### src/rtl/min_pair_merger_if.sv
// Handshake bundle between the rank-order sorter, the min-pair merger and the
// row-result consumer.
interface min_pair_merger_if #(
    parameter int WIDTH      = 4,
    parameter int MAX_GROUPS = 8
);
    localparam int GW = $clog2(MAX_GROUPS);

    logic             in_valid;
    logic             in_ready;
    logic [WIDTH-1:0] in_min0;
    logic [WIDTH-1:0] in_min1;
    logic             in_sign;
    logic             in_last;

    logic             out_valid;
    logic             out_ready;
    logic [WIDTH-1:0] out_min1;
    logic [WIDTH-1:0] out_min2;
    logic [GW-1:0]    out_min1_grp;
    logic             out_sign;
    logic [GW:0]      out_ngrp;
    logic             out_err;

    modport slave (
        input  in_valid, in_min0, in_min1, in_sign, in_last, out_ready,
        output in_ready, out_valid, out_min1, out_min2, out_min1_grp,
               out_sign, out_ngrp, out_err
    );

    modport master (
        output in_valid, in_min0, in_min1, in_sign, in_last, out_ready,
        input  in_ready, out_valid, out_min1, out_min2, out_min1_grp,
               out_sign, out_ngrp, out_err
    );
endinterface

### src/rtl/min_pair_merger.sv
// Folds per-group (min, second-min) pairs into one running pair per check-node
// row and presents a registered, offset-corrected row result.
module min_pair_merger #(
    parameter int WIDTH      = 4,
    parameter int MAX_GROUPS = 8,
    parameter int OFFSET     = 0
) (
    input  logic               clk,
    input  logic               rst_n,
    min_pair_merger_if.slave   bus
);
    localparam int GW = $clog2(MAX_GROUPS);
    localparam logic [GW:0]    CNT_TRUNC = (GW+1)'(MAX_GROUPS - 1);
    localparam logic [WIDTH:0] OFF_W     = (WIDTH+1)'(OFFSET);

    typedef enum logic { ACC = 1'b0, HOLD = 1'b1 } state_t;

    state_t r_state, w_state_nxt;

    logic [WIDTH-1:0] r_acc1, r_acc2;
    logic [GW-1:0]    r_acc_grp;
    logic             r_acc_sign;
    logic [GW:0]      r_cnt;

    logic [WIDTH-1:0] r_out_min1, r_out_min2;
    logic [GW-1:0]    r_out_grp;
    logic             r_out_sign;
    logic [GW:0]      r_out_ngrp;
    logic             r_out_err;

    logic             w_xfer, w_trunc, w_done;
    logic [WIDTH-1:0] w_m1, w_m2;
    logic [GW-1:0]    w_grp;
    logic             w_sign;
    logic [GW:0]      w_cnt;

    function automatic logic [WIDTH-1:0] f_sat(input logic [WIDTH-1:0] v);
        return ({1'b0, v} > OFF_W) ? WIDTH'({1'b0, v} - OFF_W) : '0;
    endfunction

    assign bus.in_ready = (r_state == ACC) | bus.out_ready;
    assign w_xfer       = bus.in_valid & bus.in_ready;
    assign w_trunc      = w_xfer & ~bus.in_last & (r_cnt == CNT_TRUNC);
    assign w_done       = w_xfer & (bus.in_last | (r_cnt == CNT_TRUNC));

    // r_cnt == 0 marks "no row in progress": the group loads rather than merges.
    always_comb begin
        w_m1   = r_acc1;
        w_m2   = r_acc2;
        w_grp  = r_acc_grp;
        w_sign = r_acc_sign ^ bus.in_sign;
        w_cnt  = r_cnt + 1'b1;
        if (r_cnt == '0) begin
            w_m1   = bus.in_min0;
            w_m2   = bus.in_min1;
            w_grp  = '0;
            w_sign = bus.in_sign;
        end else if (bus.in_min0 < r_acc1) begin
            w_m1  = bus.in_min0;
            w_grp = r_cnt[GW-1:0];
            w_m2  = (r_acc1 < bus.in_min1) ? r_acc1 : bus.in_min1;
        end else if (bus.in_min0 < r_acc2) begin
            w_m2 = bus.in_min0;
        end
    end

    always_comb begin
        w_state_nxt = r_state;
        case (r_state)
            ACC:  if (w_done) w_state_nxt = HOLD;
            HOLD: if (w_done)             w_state_nxt = HOLD;
                  else if (bus.out_ready) w_state_nxt = ACC;
            default: w_state_nxt = ACC;
        endcase
    end

    always_ff @(posedge clk or negedge rst_n) begin
        if (!rst_n) r_state <= ACC;
        else        r_state <= w_state_nxt;
    end

    always_ff @(posedge clk or negedge rst_n) begin
        if (!rst_n) begin
            r_acc1     <= '0;
            r_acc2     <= '0;
            r_acc_grp  <= '0;
            r_acc_sign <= 1'b0;
            r_cnt      <= '0;
        end else if (w_done) begin
            r_cnt <= '0;
        end else if (w_xfer) begin
            r_acc1     <= w_m1;
            r_acc2     <= w_m2;
            r_acc_grp  <= w_grp;
            r_acc_sign <= w_sign;
            r_cnt      <= w_cnt;
        end
    end

    always_ff @(posedge clk or negedge rst_n) begin
        if (!rst_n) begin
            r_out_min1 <= '0;
            r_out_min2 <= '0;
            r_out_grp  <= '0;
            r_out_sign <= 1'b0;
            r_out_ngrp <= '0;
            r_out_err  <= 1'b0;
        end else if (w_done) begin
            r_out_min1 <= f_sat(w_m1);
            r_out_min2 <= f_sat(w_m2);
            r_out_grp  <= w_grp;
            r_out_sign <= w_sign;
            r_out_ngrp <= w_cnt;
            r_out_err  <= w_trunc;
        end
    end

    assign bus.out_valid    = (r_state == HOLD);
    assign bus.out_min1     = r_out_min1;
    assign bus.out_min2     = r_out_min2;
    assign bus.out_min1_grp = r_out_grp;
    assign bus.out_sign     = r_out_sign;
    assign bus.out_ngrp     = r_out_ngrp;
    assign bus.out_err      = r_out_err;
endmodule

### src/flat_wrapper.sv
// flat-port wrapper written by rule: the top's interface ports become plain ports
module min_pair_merger_flat 
#(
    parameter int WIDTH      = 4,
    parameter int MAX_GROUPS = 8,
    parameter int OFFSET     = 0
)
  (clk, rst_n, bus_in_valid, bus_in_min0, bus_in_min1, bus_in_sign, bus_in_last, bus_out_ready, bus_in_ready, bus_out_valid, bus_out_min1, bus_out_min2, bus_out_min1_grp, bus_out_sign, bus_out_ngrp, bus_out_err);
  min_pair_merger_if #(.WIDTH(WIDTH), .MAX_GROUPS(MAX_GROUPS)) bus_i ();
  input  logic clk;
  input  logic rst_n;
  input wire logic [$bits(bus_i.in_valid)-1:0] bus_in_valid;
  input wire logic [$bits(bus_i.in_min0)-1:0] bus_in_min0;
  input wire logic [$bits(bus_i.in_min1)-1:0] bus_in_min1;
  input wire logic [$bits(bus_i.in_sign)-1:0] bus_in_sign;
  input wire logic [$bits(bus_i.in_last)-1:0] bus_in_last;
  input wire logic [$bits(bus_i.out_ready)-1:0] bus_out_ready;
  output wire logic [$bits(bus_i.in_ready)-1:0] bus_in_ready;
  output wire logic [$bits(bus_i.out_valid)-1:0] bus_out_valid;
  output wire logic [$bits(bus_i.out_min1)-1:0] bus_out_min1;
  output wire logic [$bits(bus_i.out_min2)-1:0] bus_out_min2;
  output wire logic [$bits(bus_i.out_min1_grp)-1:0] bus_out_min1_grp;
  output wire logic [$bits(bus_i.out_sign)-1:0] bus_out_sign;
  output wire logic [$bits(bus_i.out_ngrp)-1:0] bus_out_ngrp;
  output wire logic [$bits(bus_i.out_err)-1:0] bus_out_err;
  assign bus_i.in_valid = bus_in_valid;
  assign bus_i.in_min0 = bus_in_min0;
  assign bus_i.in_min1 = bus_in_min1;
  assign bus_i.in_sign = bus_in_sign;
  assign bus_i.in_last = bus_in_last;
  assign bus_i.out_ready = bus_out_ready;
  assign bus_in_ready = bus_i.in_ready;
  assign bus_out_valid = bus_i.out_valid;
  assign bus_out_min1 = bus_i.out_min1;
  assign bus_out_min2 = bus_i.out_min2;
  assign bus_out_min1_grp = bus_i.out_min1_grp;
  assign bus_out_sign = bus_i.out_sign;
  assign bus_out_ngrp = bus_i.out_ngrp;
  assign bus_out_err = bus_i.out_err;
  min_pair_merger #(.WIDTH(WIDTH), .MAX_GROUPS(MAX_GROUPS), .OFFSET(OFFSET)) u_core (.clk(clk), .rst_n(rst_n), .bus(bus_i));
endmodule
### config.mk
export PLATFORM = ihp-sg13g2
export DESIGN_NAME = min_pair_merger_flat
export DESIGN_NICKNAME = d
export VERILOG_FILES = /design/src/rtl/min_pair_merger_if.sv /design/src/rtl/min_pair_merger.sv /design/src/flat_wrapper.sv
export SDC_FILE = /design/constraint.sdc
export NUM_CORES = 1
export LEC_CHECK = 0
export BUFFER_PORTS_ARGS = -buffer_cell sg13g2_buf_4
export CORE_ASPECT_RATIO = 1.5
export CORE_UTILIZATION = 35
export DETAILED_ROUTE_END_ITERATION = 7
export REMOVE_ABC_BUFFERS = 1
export SLEW_MARGIN = 10
export SYNTH_ARGS = -nofsm -noshare
export SYNTH_HDL_FRONTEND = slang
export SYNTH_SLANG_ARGS = --single-unit
export TNS_END_PERCENT = 10
### constraint.sdc
create_clock -name clk -period 2.6 [get_ports clk]
set_input_delay 0.26 -clock clk [delete_from_list [all_inputs] [get_ports clk]]
set_output_delay 0.26 -clock clk [all_outputs]
set_load 0.005 [all_outputs]
; ---- Yosys cells after proc, flatten, opt, wreduce, memory -nomap -nowiden
; Cells that the tools add are included.
[totals]
elab_cells = 49
output_inout_bits = 19
mem_count = 0
inputBits = 14
latch_bits = 0
rom_bits = 0
mem_bits_rw = 0
reg_bits = 34
[classes]
n_mul = 0
n_eq_ne = 1
bitwise_logic = 10
magnitude_cmp = 5
n_reduce_logical = 3
shifts = 0
div = 0
muxes = 17
n_addsub = 1
[op_table]
columns = operator, count
row1 = 4-bit two-way mux, 10
row2 = 4-bit < comparator, 3
row3 = 4-bit by 1-bit > comparator with 1-bit output (second input constant), 2
row4 = 3-bit two-way mux, 2
row5 = 4-bit by 1-bit adder with 4-bit output (second input constant), 1
row6 = 1-bit bitwise AND, 4
row7 = 4-bit by 3-bit == test with 1-bit output (second input constant), 1
row8 = 4-bit logical NOT, 1
row9 = 1-bit two-way mux, 4
row10 = 1-bit inverter, 3
row11 = 1-bit bitwise OR, 2
row12 = 1-bit case mux with 2 select lines, 1
row13 = 2-bit AND reduction, 1
row14 = 2-bit nonzero test, 1
row15 = 1-bit XOR, 1

; ---- Depth between registers and ports, before layout
; Gate-level depths: netlist of the first run.
[logic_depth]
ltp_word = 6
mapped_depth = 8
depth_no_buf = 7

; ---- Worst setup path before layout of the first run
; OpenSTA, ideal clock, no wires.
[synth_timing]
kind = input -> register
startpoint = in bus_in_min0[1]
endpoint = reg u_core.r_acc1[0]
required_ns = 2.483
setup_ns = 0.117
stages = 8
path_slack_ns = 1.332
arrival_ns = 1.150
path_buffers = 1
cell_sequence = inv_2 a221oi_1 o21ai_1 o21ai_1 nand2_2 and2_1 buf_4 mux2_1
[synth_via]
elab_chain_len = 3
[synth_rtl]
columns = item, line_no
row1 = from (decl), flat_wrapper.sv:13  ; input wire logic [$bits(bus_i.in_min0)-1:0] bus_in_min0;
row2 = 4-bit < comparator, min_pair_merger.sv:58  ; end else if (bus.in_min0 < r_acc1) begin
row3 = 4-bit two-way mux, min_pair_merger.sv:58
row4 = 4-bit two-way mux, min_pair_merger.sv:53  ; if (r_cnt == '0) begin
row5 = to (signal assigned), min_pair_merger.sv:92  ; r_acc1 <= w_m1;
row6 = to (decl), min_pair_merger.sv:20  ; logic [WIDTH-1:0] r_acc1, r_acc2;
; No other way between the ends.
; A chain may end at the register's enable or synchronous reset.

; ---- Worst setup path after layout of the first run
[layout_timing]
startpoint = reg u_core.r_acc1[0]
endpoint = reg u_core.r_acc1[1]
[layout_via]
elab_chain_len = 3
[layout_rtl]
columns = item, line_no
row1 = 4-bit < comparator, min_pair_merger.sv:58
row2 = 4-bit two-way mux, min_pair_merger.sv:58
row3 = 4-bit two-way mux, min_pair_merger.sv:53
; No other way between the ends.

==> results.md, run 1 <==
- Status: complete, no violations
- Sink Count: 34
- Worst path buffer plus inverter count: 2
- Initial antenna violation count: 0
- Port bufs: 32
- Crit-path cells: nor2b_1, a21oi_1, nor2b_1, o21ai_1, buf_1, nand2_2, buf_1, and2_1, mux2_1
- Fill count: between 600 and 700
- CP endpoint kind: flip-flop
- Synthesis-to-finish area growth: 18.0%
- Vias in the first global route: ~1.7k
- Post-CTS sizing: 0
- Core ar.: roughly 9800 sq um
- Place WS: between 0.8 and 0.9 ns
- DR vias: about 1.7k
- DRC Markers: 0
- TritonCTS clock tree: done
- Largest net degree at the start of global routing: 9
- Metal2 WL: 3.67 mm
- Fin worst setup slack: between 0.9 and 1 ns
- # Taps: 0
- Io pins: 33
- Synthesized flop and latch total: 34
- Data required, critical path: roughly 2.7 ns
- Combinational power share: between 30% and 40%
- Synth Warn #: 1
- RSZ-0062 raised after global routing: false
- Internal: ~0.0015 W
- Worst Skew: about 0.0080 ns
- Post-Layout Inst Area: ~4100 sq um
- Startpoint types: flip-flop
- Seq pwr share: between 50% and 60%
- Average cell area after synthesis: 16.3 sq um
- Wirelength per Cell: approximately 25 microns
- Starting DRT DRC Count: just over 70
- Min-Delay Path Class: input port to flip-flop
- Clock power share: between 10% and 20%
- Row cnt: 32
- Power Density: 480 nW/um^2
- Cells after synthesis: 215
- Gr ovfl total: 0
- Clock Tree Root: buf_4
- Minimum clock period: around 1.7 ns
- Worst Tran Pin Value: 0.422 ns
- Crit path max fanout: 8
- Die height: approximately 160 microns
- Metal3 WL: between 2 and 3 mm
- Slowest-stage cell, CP: dfrbpq_1
- Placed cell areas: roughly 4000 sq um
- Post-Route WL: 6.67 mm
- Full die area: 18400 sq um
- Net Sw Power: 0.000511 W
- Static leakage: about 380 nW
- First-pass GRT wire length: 11.2 mm
- Fin. Hold Viols: 0
- Relative slew margins: 83.2%
- Period utilization: between 60 and 70%
- Worst Path Arrival: around 1.8 ns
- Worst vdd ir: 7.62 mV
- Critical path's top delay family: simple AND/OR/NAND/NOR gates
- Mapped cell area: around 3500 sq um
- Dpl hpwl: roughly 5 mm
- Final setup vio count: 0
- Die width: 117 microns
- Max-cap viol count: 0
- Share of cells above drive strength 1: about 17%
- Post-DRT Antenna Nets: 0
- Initial Util: a little over a third
- Max Buffers Root-to-Sink: 2
- CTS clk-pin slew, worst paths: 0.05 ns
- Vias per cell: roughly 6.3
- H-Tree Depth: 3
- Pins over their fanout limit: 0
- Final Max Tran Viols: 0
- CP Class: flip-flop to flip-flop
- Antenna Cells: 0
- Power Total: 0.00199 W
- DR WL Metal4: between 200 and 250 microns
- CP peak stage delay: 0.26 ns
- Gr usage total: ~5.5%
- GPL Wtd Cong: roughly 0.47
- Sequential area share after synthesis: between 40% and 50%
- Hold Buf Count CTS: 0
- Area of the multi-input gates: 1680 sq um
- Setup TNS: 0 ns
- Post-synth cell types: 29
- Worst-Skew Late Latency: about 0.22 ns
- Setup Buffers After CTS: 0
- NumNets Final: 275
- FF+latch area: between 1500 and 2000 sq um
- TritonRoute pass-1 iters: 4
- Maximum clock frequency: 603 MHz
- Final Util: a little over two fifths
- Net Sw Frac: about a quarter
- Clock buffer count from CTS: 9
-- sequential cells by signal, indices dropped and copies added (netlist names) --
| signal | flops |
|---|---|
| u_core.bus.out_sign | 1 |
| u_core.bus.out_min1 | 4 |
| u_core.r_cnt | 4 |
| u_core.bus.out_min1_grp | 3 |
| u_core.bus.out_valid | 1 |
| u_core.r_acc_grp | 3 |
| u_core.bus.out_ngrp | 4 |
| u_core.bus.out_err | 1 |
| u_core.r_acc2 | 4 |
| u_core.r_acc1 | 4 |
| u_core.r_acc_sign | 1 |
| u_core.bus.out_min2 | 4 |
-- synth_stat cells --
library cell	instances	area (sq um)
inv_1	12	65.3
nor4_2	1	21.8
nand2_1	23	167
nand4_1	1	10.9
nand2_2	1	10.9
and4_1	2	29.0
nand3_1	3	27.2
or3_1	1	12.7
nor2b_1	7	63.5
a22oi_1	5	54.2
xor2_1	2	29.0
buf_2	5	45.4
a21o_1	3	38.1
or4_1	2	29.0
a21oi_1	18	163
inv_2	1	7.26
nor2_1	7	50.8
mux2_1	22	399
dfrbpq_1	34	1670
a221oi_1	2	29.0
o21ai_1	29	263
xnor2_1	2	29.0
nor3_1	4	36.3
nand3b_1	2	25.4
nand2b_1	15	136
buf_4	1	14.5
and2_1	3	27.2
buf_1	5	36.3
and3_1	2	25.4
-- layout by cell type (no fill, tap or decap) --
cell | synthesis | final
xor2_1 | 2 | 2
o21ai_1 | 29 | 29
nand2b_1 | 15 | 15
a21o_1 | 3 | 3
buf_1 | 5 | 14
nand4_1 | 1 | 1
a221oi_1 | 2 | 2
inv_2 | 1 | 1
or4_1 | 2 | 2
nand2_2 | 1 | 1
mux2_1 | 22 | 22
nor2b_1 | 7 | 7
nor4_2 | 1 | 1
dfrbpq_1 | 34 | 34
nor3_1 | 4 | 4
a21oi_1 | 18 | 18
or3_1 | 1 | 1
nand2_1 | 23 | 23
and4_1 | 2 | 2
nand3b_1 | 2 | 2
nand3_1 | 3 | 3
inv_1 | 12 | 18
a22oi_1 | 5 | 5
nor2_1 | 7 | 7
buf_4 | 1 | 41
and2_1 | 3 | 3
xnor2_1 | 2 | 2
and3_1 | 2 | 2
-- routing by layer --
metal,GRT usage (%),share of wire (%),vias to the layer above
Metal1,-,-,867
Metal2,15.6,55,756
Metal3,7.71,42,42
Metal4,0,3.4,0
Metal5,0,0,-
-- logic make-up (layout without fill, tap and decap cells) --
| logic type | after synthesis | in the layout | share of synthesized area [%] |
|---|---|---|---|
| AO/OA/AOI/OAI | 57 | 57 | 15.6 |
| XOR/XNOR | 4 | 4 | 1.65 |
| buffers and inverters | 24 | 74 | 4.80 |
| flip-flops | 34 | 34 | 47.4 |
| multiplexers | 22 | 22 | 11.4 |
| AND/OR/NAND/NOR | 74 | 74 | 19.2 |
-- power groups by stage --
| stage | Sequential, W | Combinational [W] | Clock (W) |
|---|---|---|---|
| floorplan | 0.00107 | 0.000395 | 0 |
| global placement | 0.00109 | 0.000640 | 0 |
| detailed placement | 0.00109 | 0.000646 | 0 |
| CTS | 0.00108 | 0.000648 | 0.000274 |
| global route | 0.00110 | 0.000712 | 0.000298 |
| finish | 0.00108 | 0.000641 | 0.000265 |
-- area by class of cell --
cell class / count / area share [%]
multi-input combinational: 157 / 40.5
clock inverter: 6 / 0.788
clock buffer: 9 / 3.15
inverter: 13 / 1.75
timing repair buffer: 46 / 13.7
sequential: 34 / 40.2
-- worst register-to-register path, delay by kind of cell, from the launching register on --
family,cells,stage delay [ns]
and+or+nand+nor,4,0.51
buffers and inverters,2,0.37
AOI/OAI and AO/OA,2,0.22
muxes,1,0.19
DFF,1,0.26
-- worst paths after layout --
check,cells after the start,endpoint,start,slack (ns)
min in group asynchronous,1,u_core.bus.out_ngrp[0],rst_n,0.23
max in group asynchronous,3,u_core.r_acc1[1],rst_n,1.85
setup reg to reg,9,u_core.r_acc1[1],u_core.r_acc1[0],0.94
hold / removal,2,u_core.bus.out_err,bus_in_last,0.21
hold reg to reg,2,u_core.bus.out_sign,u_core.bus.out_sign,0.29
setup / recovery,9,u_core.r_acc1[1],u_core.r_acc1[0],0.94
-- per-stage QoR --
step	hold WS (ns)	std cells
4_1_cts	0.205	265
6_report	0.213	265
5_1_grt	0.193	265
2_1_floorplan	0.269	204
3_3_place_gp	0.277	250
3_5_place_dp	0.283	250
No activity file was read; power rests on OpenSTA's default activity.
==> run 2: changes to the inputs <==
--- a/config.mk
+++ b/config.mk
@@ -5,6 +5,7 @@
 export SDC_FILE = /design/constraint.sdc
 export NUM_CORES = 1
 export LEC_CHECK = 0
+export ABC_AREA = 1
 export BUFFER_PORTS_ARGS = -buffer_cell sg13g2_buf_4
 export CORE_ASPECT_RATIO = 1.5
 export CORE_UTILIZATION = 35
==> constraint.sdc (replaced) <==
create_clock -name clk -period 1.5 [get_ports clk]
set_input_delay 0.15 -clock clk [delete_from_list [all_inputs] [get_ports clk]]
set_output_delay 0.15 -clock clk [all_outputs]
set_load 0.005 [all_outputs]
==> run 2 against run 1 <==
Effect of this change:
- clock skew down 0.0016 ns
- first-iteration DRC count increased by 58%
- synthesized area fell by 3.7%
- critical path depth down 1
- worst hold slack worse by 0.066 ns
- via count shrank 4.7%
- register-to-register slack worse by 0.69 ns
- setup slack worse by 0.69 ns
- die area shrank 2.7%
- cell count increased by 7.2%
- critical endpoint is now u_core.bus.out_min2[0]
- largest power group unchanged
==> results.md, run 2 <==
- Status: complete, no violations
- Commonest register cell after synthesis: dfrbpq_1
- Port bufs: 32
- Average cell area after synthesis: approximately 15 sq um
- RSZ-0062 raised after global routing: false
- Worst Path Arrival: 1.35 ns
- Largest net degree at the start of global routing: 9
- Io pins: 33
- Slowest-stage cell, CP: nand3_1
- Vias per cell: 5.59
- Commonest cells after routing, fill and taps aside: nand2_1 (61), buf_4 (41), dfrbpq_1 (34)
- Post-synth cell types: 24
- NumNets Final: between 200 and 300
- Fin worst setup slack: about 0.25 ns
- Area leader, netlist: dfrbpq_1
- Crit-path cells: nor2_1, nand3_1, inv_1, a21oi_2, nand3_1, nand3_1, nand2_1, nand2_1
- Synthesis-to-finish area growth: 18.6%
- Sink Count: 34
- Fin. Hold Viols: 0
- Cell Count Post-Placement: ~270
- Worst path buffer plus inverter count: 1
- CP dominant cell by count: nand3_1
- Hold Buf Count CTS: 0
- Critical path's top delay family: simple AND/OR/NAND/NOR gates
- Worst Tran Pin Value: around 0.28 ns
- Setup TNS: 0 ns
- Worst hold slack: roughly 0.15 ns
- Post-Route WL: 6.47 mm
- Die height: ~160 microns
- Worst Skew: around 0.0064 ns
- Full die area: between 15000 and 20000 sq um
- First-pass GRT wire length: approximately 11 mm
- DR vias: between 1.5k and 2k
- GR Util Metal4: less than 1%
- Row cnt: 31
- Worst vdd ir: 7.77 mV
- Top cells by count, synth: nand2_1 (61), dfrbpq_1 (34), nor2_1 (26)
- Dpl hpwl: between 5 and 6 mm
- Mapped cell area: 3380 sq um
- TritonRoute pass-1 iters: 4
- Data required, critical path: 1.60 ns
- Share of cells above drive strength 1: a little under a quarter
- Wirelength per Cell: about 23 microns
- CP Class: flip-flop to flip-flop
- Place WS: 0.235 ns
- Metal3 Use GR: 7.69%
- Setup Buffers After CTS: 0
- Most Crowded Layer GR: Metal2
- Power Density: between 800 and 900 nW/um^2
- H-Tree Depth: 3
- Vias in the first global route: approximately 1.7k
- CP endpoint kind: flip-flop
- Clock buffer count from CTS: 9
- # Taps: 0
- Antenna Cells: 0
- DR WL Metal4: slightly above 90 microns
- Metal2 usage: between 10% and 20%
- Most common cell after layout, fill and taps aside: nand2_1
- Most frequent cell after synthesis: nand2_1
- Sequential area share after synthesis: about half
- Initial Util: a little over a third
- Synthesized flop and latch total: 34
- Worst-Skew Late Latency: roughly 0.22 ns
- Crit path max fanout: 7
- Power Total: roughly 0.0033 W
- GPL Wtd Cong: around 0.49
- Relative slew margins: approximately nine tenths
- Cells after synthesis: between 200 and 250
- Initial antenna violation count: 0
- Final setup vio count: 0
- Die width: ~120 microns
- Pins over their fanout limit: 0
- Min-Delay Path Class: input port to async pin
- Maximum clock frequency: between 700 and 800 MHz
- Core ar.: just over 9000 sq um
- Max Buffers Root-to-Sink: 2
- Gr ovfl total: 0
- Synth top area cells: dfrbpq_1 (49%), nand2_1 (13%), nor2_1 (5.6%)
- Clock Tree Root: buf_4
- Post-CTS sizing: 0
- CP peak stage delay: 0.27 ns
- Metal2 WL: ~3.8 mm
- DRC Markers: 0
- Static leakage: approximately 350 nW
- Minimum clock period: roughly 1.3 ns
- CTS clk-pin slew, worst paths: 0.04 ns
- Non-Filler Instances: about 280
- Startpoint types: flip-flop
- Period utilization: 83.4%
- Metal3 WL: ~2.6 mm
- Area share of the largest cell type after synthesis: between 40% and 50%
- TritonCTS clock tree: done
- Synth Warn #: 1
- Gr usage total: approximately 5.4%
- Starting DRT DRC Count: approximately 110
- Final Max Tran Viols: 0
- Max-cap viol count: 0
- Post-DRT Antenna Nets: 0
## run 2: layout make-up
class	count	area, sq um
multi-input combinational	164	1470
clock buffer	9	131
timing repair buffer	43	546
fill	607	5320
inverter	28	171
clock inverter	6	32.7
sequential	34	1670
## run 2: logic make-up after synthesis
logic type | after synthesis | synth area share [%]
AOI/OAI and AO/OA | 34 | 9.70
and+or+nand+nor | 118 | 27.7
xor gates and xnor gates | 5 | 2.14
buffers and inverters | 33 | 7.40
DFF | 34 | 49.2
muxes | 7 | 3.81
## run 2: worst paths after layout
kind	from	end	slack (ns)	cells past startpoint
max in group asynchronous	rst_n	u_core.r_acc_grp[2]	0.94	3
max reg2reg	u_core.r_cnt[1]	u_core.bus.out_min2[0]	0.25	8
min	rst_n	u_core.bus.out_sign	0.15	1
max	u_core.r_cnt[1]	u_core.bus.out_min2[0]	0.25	8
min reg2reg	u_core.bus.out_min2[1]	u_core.bus.out_min2[1]	0.30	2
min in group clk	bus_in_last	u_core.r_cnt[2]	0.16	4
## run 2: report_power, final
group | switching [W] | internal (W)
clock network | 0.000231 | 0.000232
registers | 0.000156 | 0.00166
logic | 0.000514 | 0.000465
total | 0.000901 | 0.00236
## run 2: through the flow
stage	instance area, sq um	utilization (%)
after floorplan	3300	-
after global placement	3850	41.2
after detailed placement	3850	41.2
after CTS	4010	43.0
after global routing	4010	43.0
final	4010	43.0
## run 2: per-layer routing
metal | share of wire [%] | vias up
Metal1 | - | 864
Metal2 | 58 | 707
Metal3 | 41 | 16
Metal4 | 1.4 | 0
Metal5 | 0 | -
## run 2: worst reg2reg max path: stages, from the launching register on
cell and delay [ns]:
dfrbpq_1 0.21, nor2_1 0.10, nand3_1 0.27, inv_1 0.11
a21oi_2 0.10, nand3_1 0.08, nand3_1 0.14, nand2_1 0.07
nand2_1 0.05
==> run 3: changes to the inputs <==
==> constraint.sdc (replaced) <==
create_clock -name clk -period 1.27 [get_ports clk]
set_input_delay 0.127 -clock clk [delete_from_list [all_inputs] [get_ports clk]]
set_output_delay 0.127 -clock clk [all_outputs]
set_load 0.005 [all_outputs]
==> run 3 against run 2 <==
Effect of this change:
- clock-buffer cell count is the same
- cell count unchanged
- register-to-register slack worse by 0.12 ns
- routed wire length fell by 0.65%
- first-iteration DRC count shrank 22%
- sequential share of layout area is 0.11 points lower
==> results.md, run 3 (synthesis gave the netlist of run 2 again) <==
- Pins over their fanout limit: 0
- CTS clk-pin slew, worst paths: roughly 0.04 ns
- Final setup vio count: 0
- Fin. Hold Viols: 0
- Clock buffer count from CTS: 9
- Io pins: 33
- Worst Tran Pin Value: ~0.25 ns
- Status: complete, no violations
- Post-Layout Inst Area: between 4000 and 5000 sq um
- Final Max Tran Viols: 0
- DR vias: 1607
- Core ar.: around 9300 sq um
- Setup TNS: 0 ns
- Net Sw Power: between 0.001 and 0.0015 W
- Post-Route WL: ~6.4 mm
- Combinational power share: a little under a third
- Die width: roughly 120 microns
- Net Sw Frac: roughly 27%
- Sink Count: 34
- Period utilization: between 80 and 90%
- Die height: about 160 microns
- Starting DRT DRC Count: between 80 and 90
- Most common cell after layout, fill and taps aside: nand2_1
- Worst Path Arrival: between 1 and 1.5 ns
- Vias per cell: between 5 and 6
- Vias in the first global route: approximately 1.6k
- Internal: about 0.0028 W
- Static leakage: between 300 and 400 nW
- Setup Buffers After CTS: 0
- Commonest cells after routing, fill and taps aside: nand2_1 (61), buf_4 (42), dfrbpq_1 (34)
- Initial Util: ~36%
- Worst Skew: roughly 0.0045 ns
- Clock Tree Root: buf_4
- H-Tree Depth: 3
- Port bufs: 32
- Crit path max fanout: 5
- Share of cells above drive strength 1: 23.9%
- NumNets Final: between 200 and 300
- # Taps: 0
- Hold Buf Count CTS: 0
- TritonCTS clock tree: done
- First-pass GRT wire length: 10.1 mm
- Initial antenna violation count: 0
- Antenna Cells: 0
- Register-to-register path setup slack: approximately 0.13 ns
- Reg2reg path depth: 10
- Dpl hpwl: roughly 5.1 mm
- CP Class: flip-flop to flip-flop
- Wirelength per Cell: between 20 and 25 microns
- CP endpoint kind: flip-flop
- Gr usage total: under 10%
- DRC Markers: 0
- Post-DRT Antenna Nets: 0
- GPL Wtd Cong: 0.498
- Worst-Skew Late Latency: 0.23 ns
- Min-Delay Path Class: input port to async pin
- Worst vdd ir: 8.86 mV
- Startpoint types: flip-flop
- Gr ovfl total: 0
- Power Density: 961 nW/um^2
- Row cnt: 31
- Fill count: roughly 600
- TritonRoute pass-1 iters: 4
- Area of the multi-input gates: 1470 sq um
- Clock power share: between 10 and 15%
- Placed cell areas: 3860 sq um
- Max Buffers Root-to-Sink: 2
- Minimum clock period: approximately 1.1 ns
- Post-CTS sizing: 0
- Largest net degree at the start of global routing: 9
- FF+latch area: approximately 1700 sq um
- Maximum clock frequency: approximately 880 MHz
- Full die area: approximately 18000 sq um
- Seq pwr share: approximately 55%
- Relative slew margins: 90.1%
- Data required, critical path: 1.38 ns
- Synthesis-to-finish area growth: 18.9%
- Max-cap viol count: 0
- RSZ-0062 raised after global routing: false
[run 3: cell count changes in the layout (fill, tap and decap cells not counted)]
cell / change
buf_2: +2
buf_1: -3
buf_4: +1
[run 3: metrics by stage]
stage                     hold slack, ns  instances  util, %  power [W]  worst slack [ns]
after CTS                          0.103        284     43.0    0.00389            0.0777
after floorplan                    0.224        226        -    0.00281             0.222
after detailed placement           0.293        269     41.3    0.00335            0.0826
after global placement             0.292        269     41.3    0.00334             0.105
after global routing              0.0866        284     43.1    0.00410           0.00581
final                              0.110        284     43.1    0.00387             0.128
[run 3: area by class of cell]
class / count / share of cell area, %
clock inverter: 6 / 0.812
sequential: 34 / 41.4
multi-input combinational: 164 / 36.5
inverter: 28 / 4.24
clock buffer: 9 / 3.25
timing repair buffer: 43 / 13.8
[run 3: final timing paths]
kind,to,startpoint
worst max register to register,u_core.bus.out_min2[2],u_core.r_acc1[3]
worst min register to register,u_core.bus.out_min2[3],u_core.bus.out_min2[3]
min in group clk,u_core.bus.out_err,bus_in_last
worst max-delay path,u_core.bus.out_min2[2],u_core.r_acc1[3]
max in group asynchronous,u_core.bus.out_min1_grp[2],rst_n
worst min-delay path,u_core.r_acc2[0],rst_n
[run 3: metal layers]
metal	global-route usage (%)	wire length, microns
Metal4	0	116
Metal5	0	0
Metal3	7.51	2590
Metal2	14.4	3720
[run 3: power groups by stage]
| stage | logic, W | registers (W) | clock network, W |
|---|---|---|---|
| floorplan | 0.000690 | 0.00212 | 0 |
| global placement | 0.00118 | 0.00215 | 0 |
| detailed placement | 0.00119 | 0.00216 | 0 |
| CTS | 0.00120 | 0.00215 | 0.000550 |
| global route | 0.00133 | 0.00218 | 0.000589 |
| finish | 0.00119 | 0.00214 | 0.000538 |
[run 3: worst max-delay path: stages (launching register included)]
cell and delay (ns):
dfrbpq_1 0.23, inv_2 0.07, nand2_1 0.07, nor2b_1 0.12
nand2_2 0.09, nand3_1 0.08, nand2_1 0.06, nand2_1 0.05
nand3_1 0.14, nand2_1 0.06, nand2_1 0.05
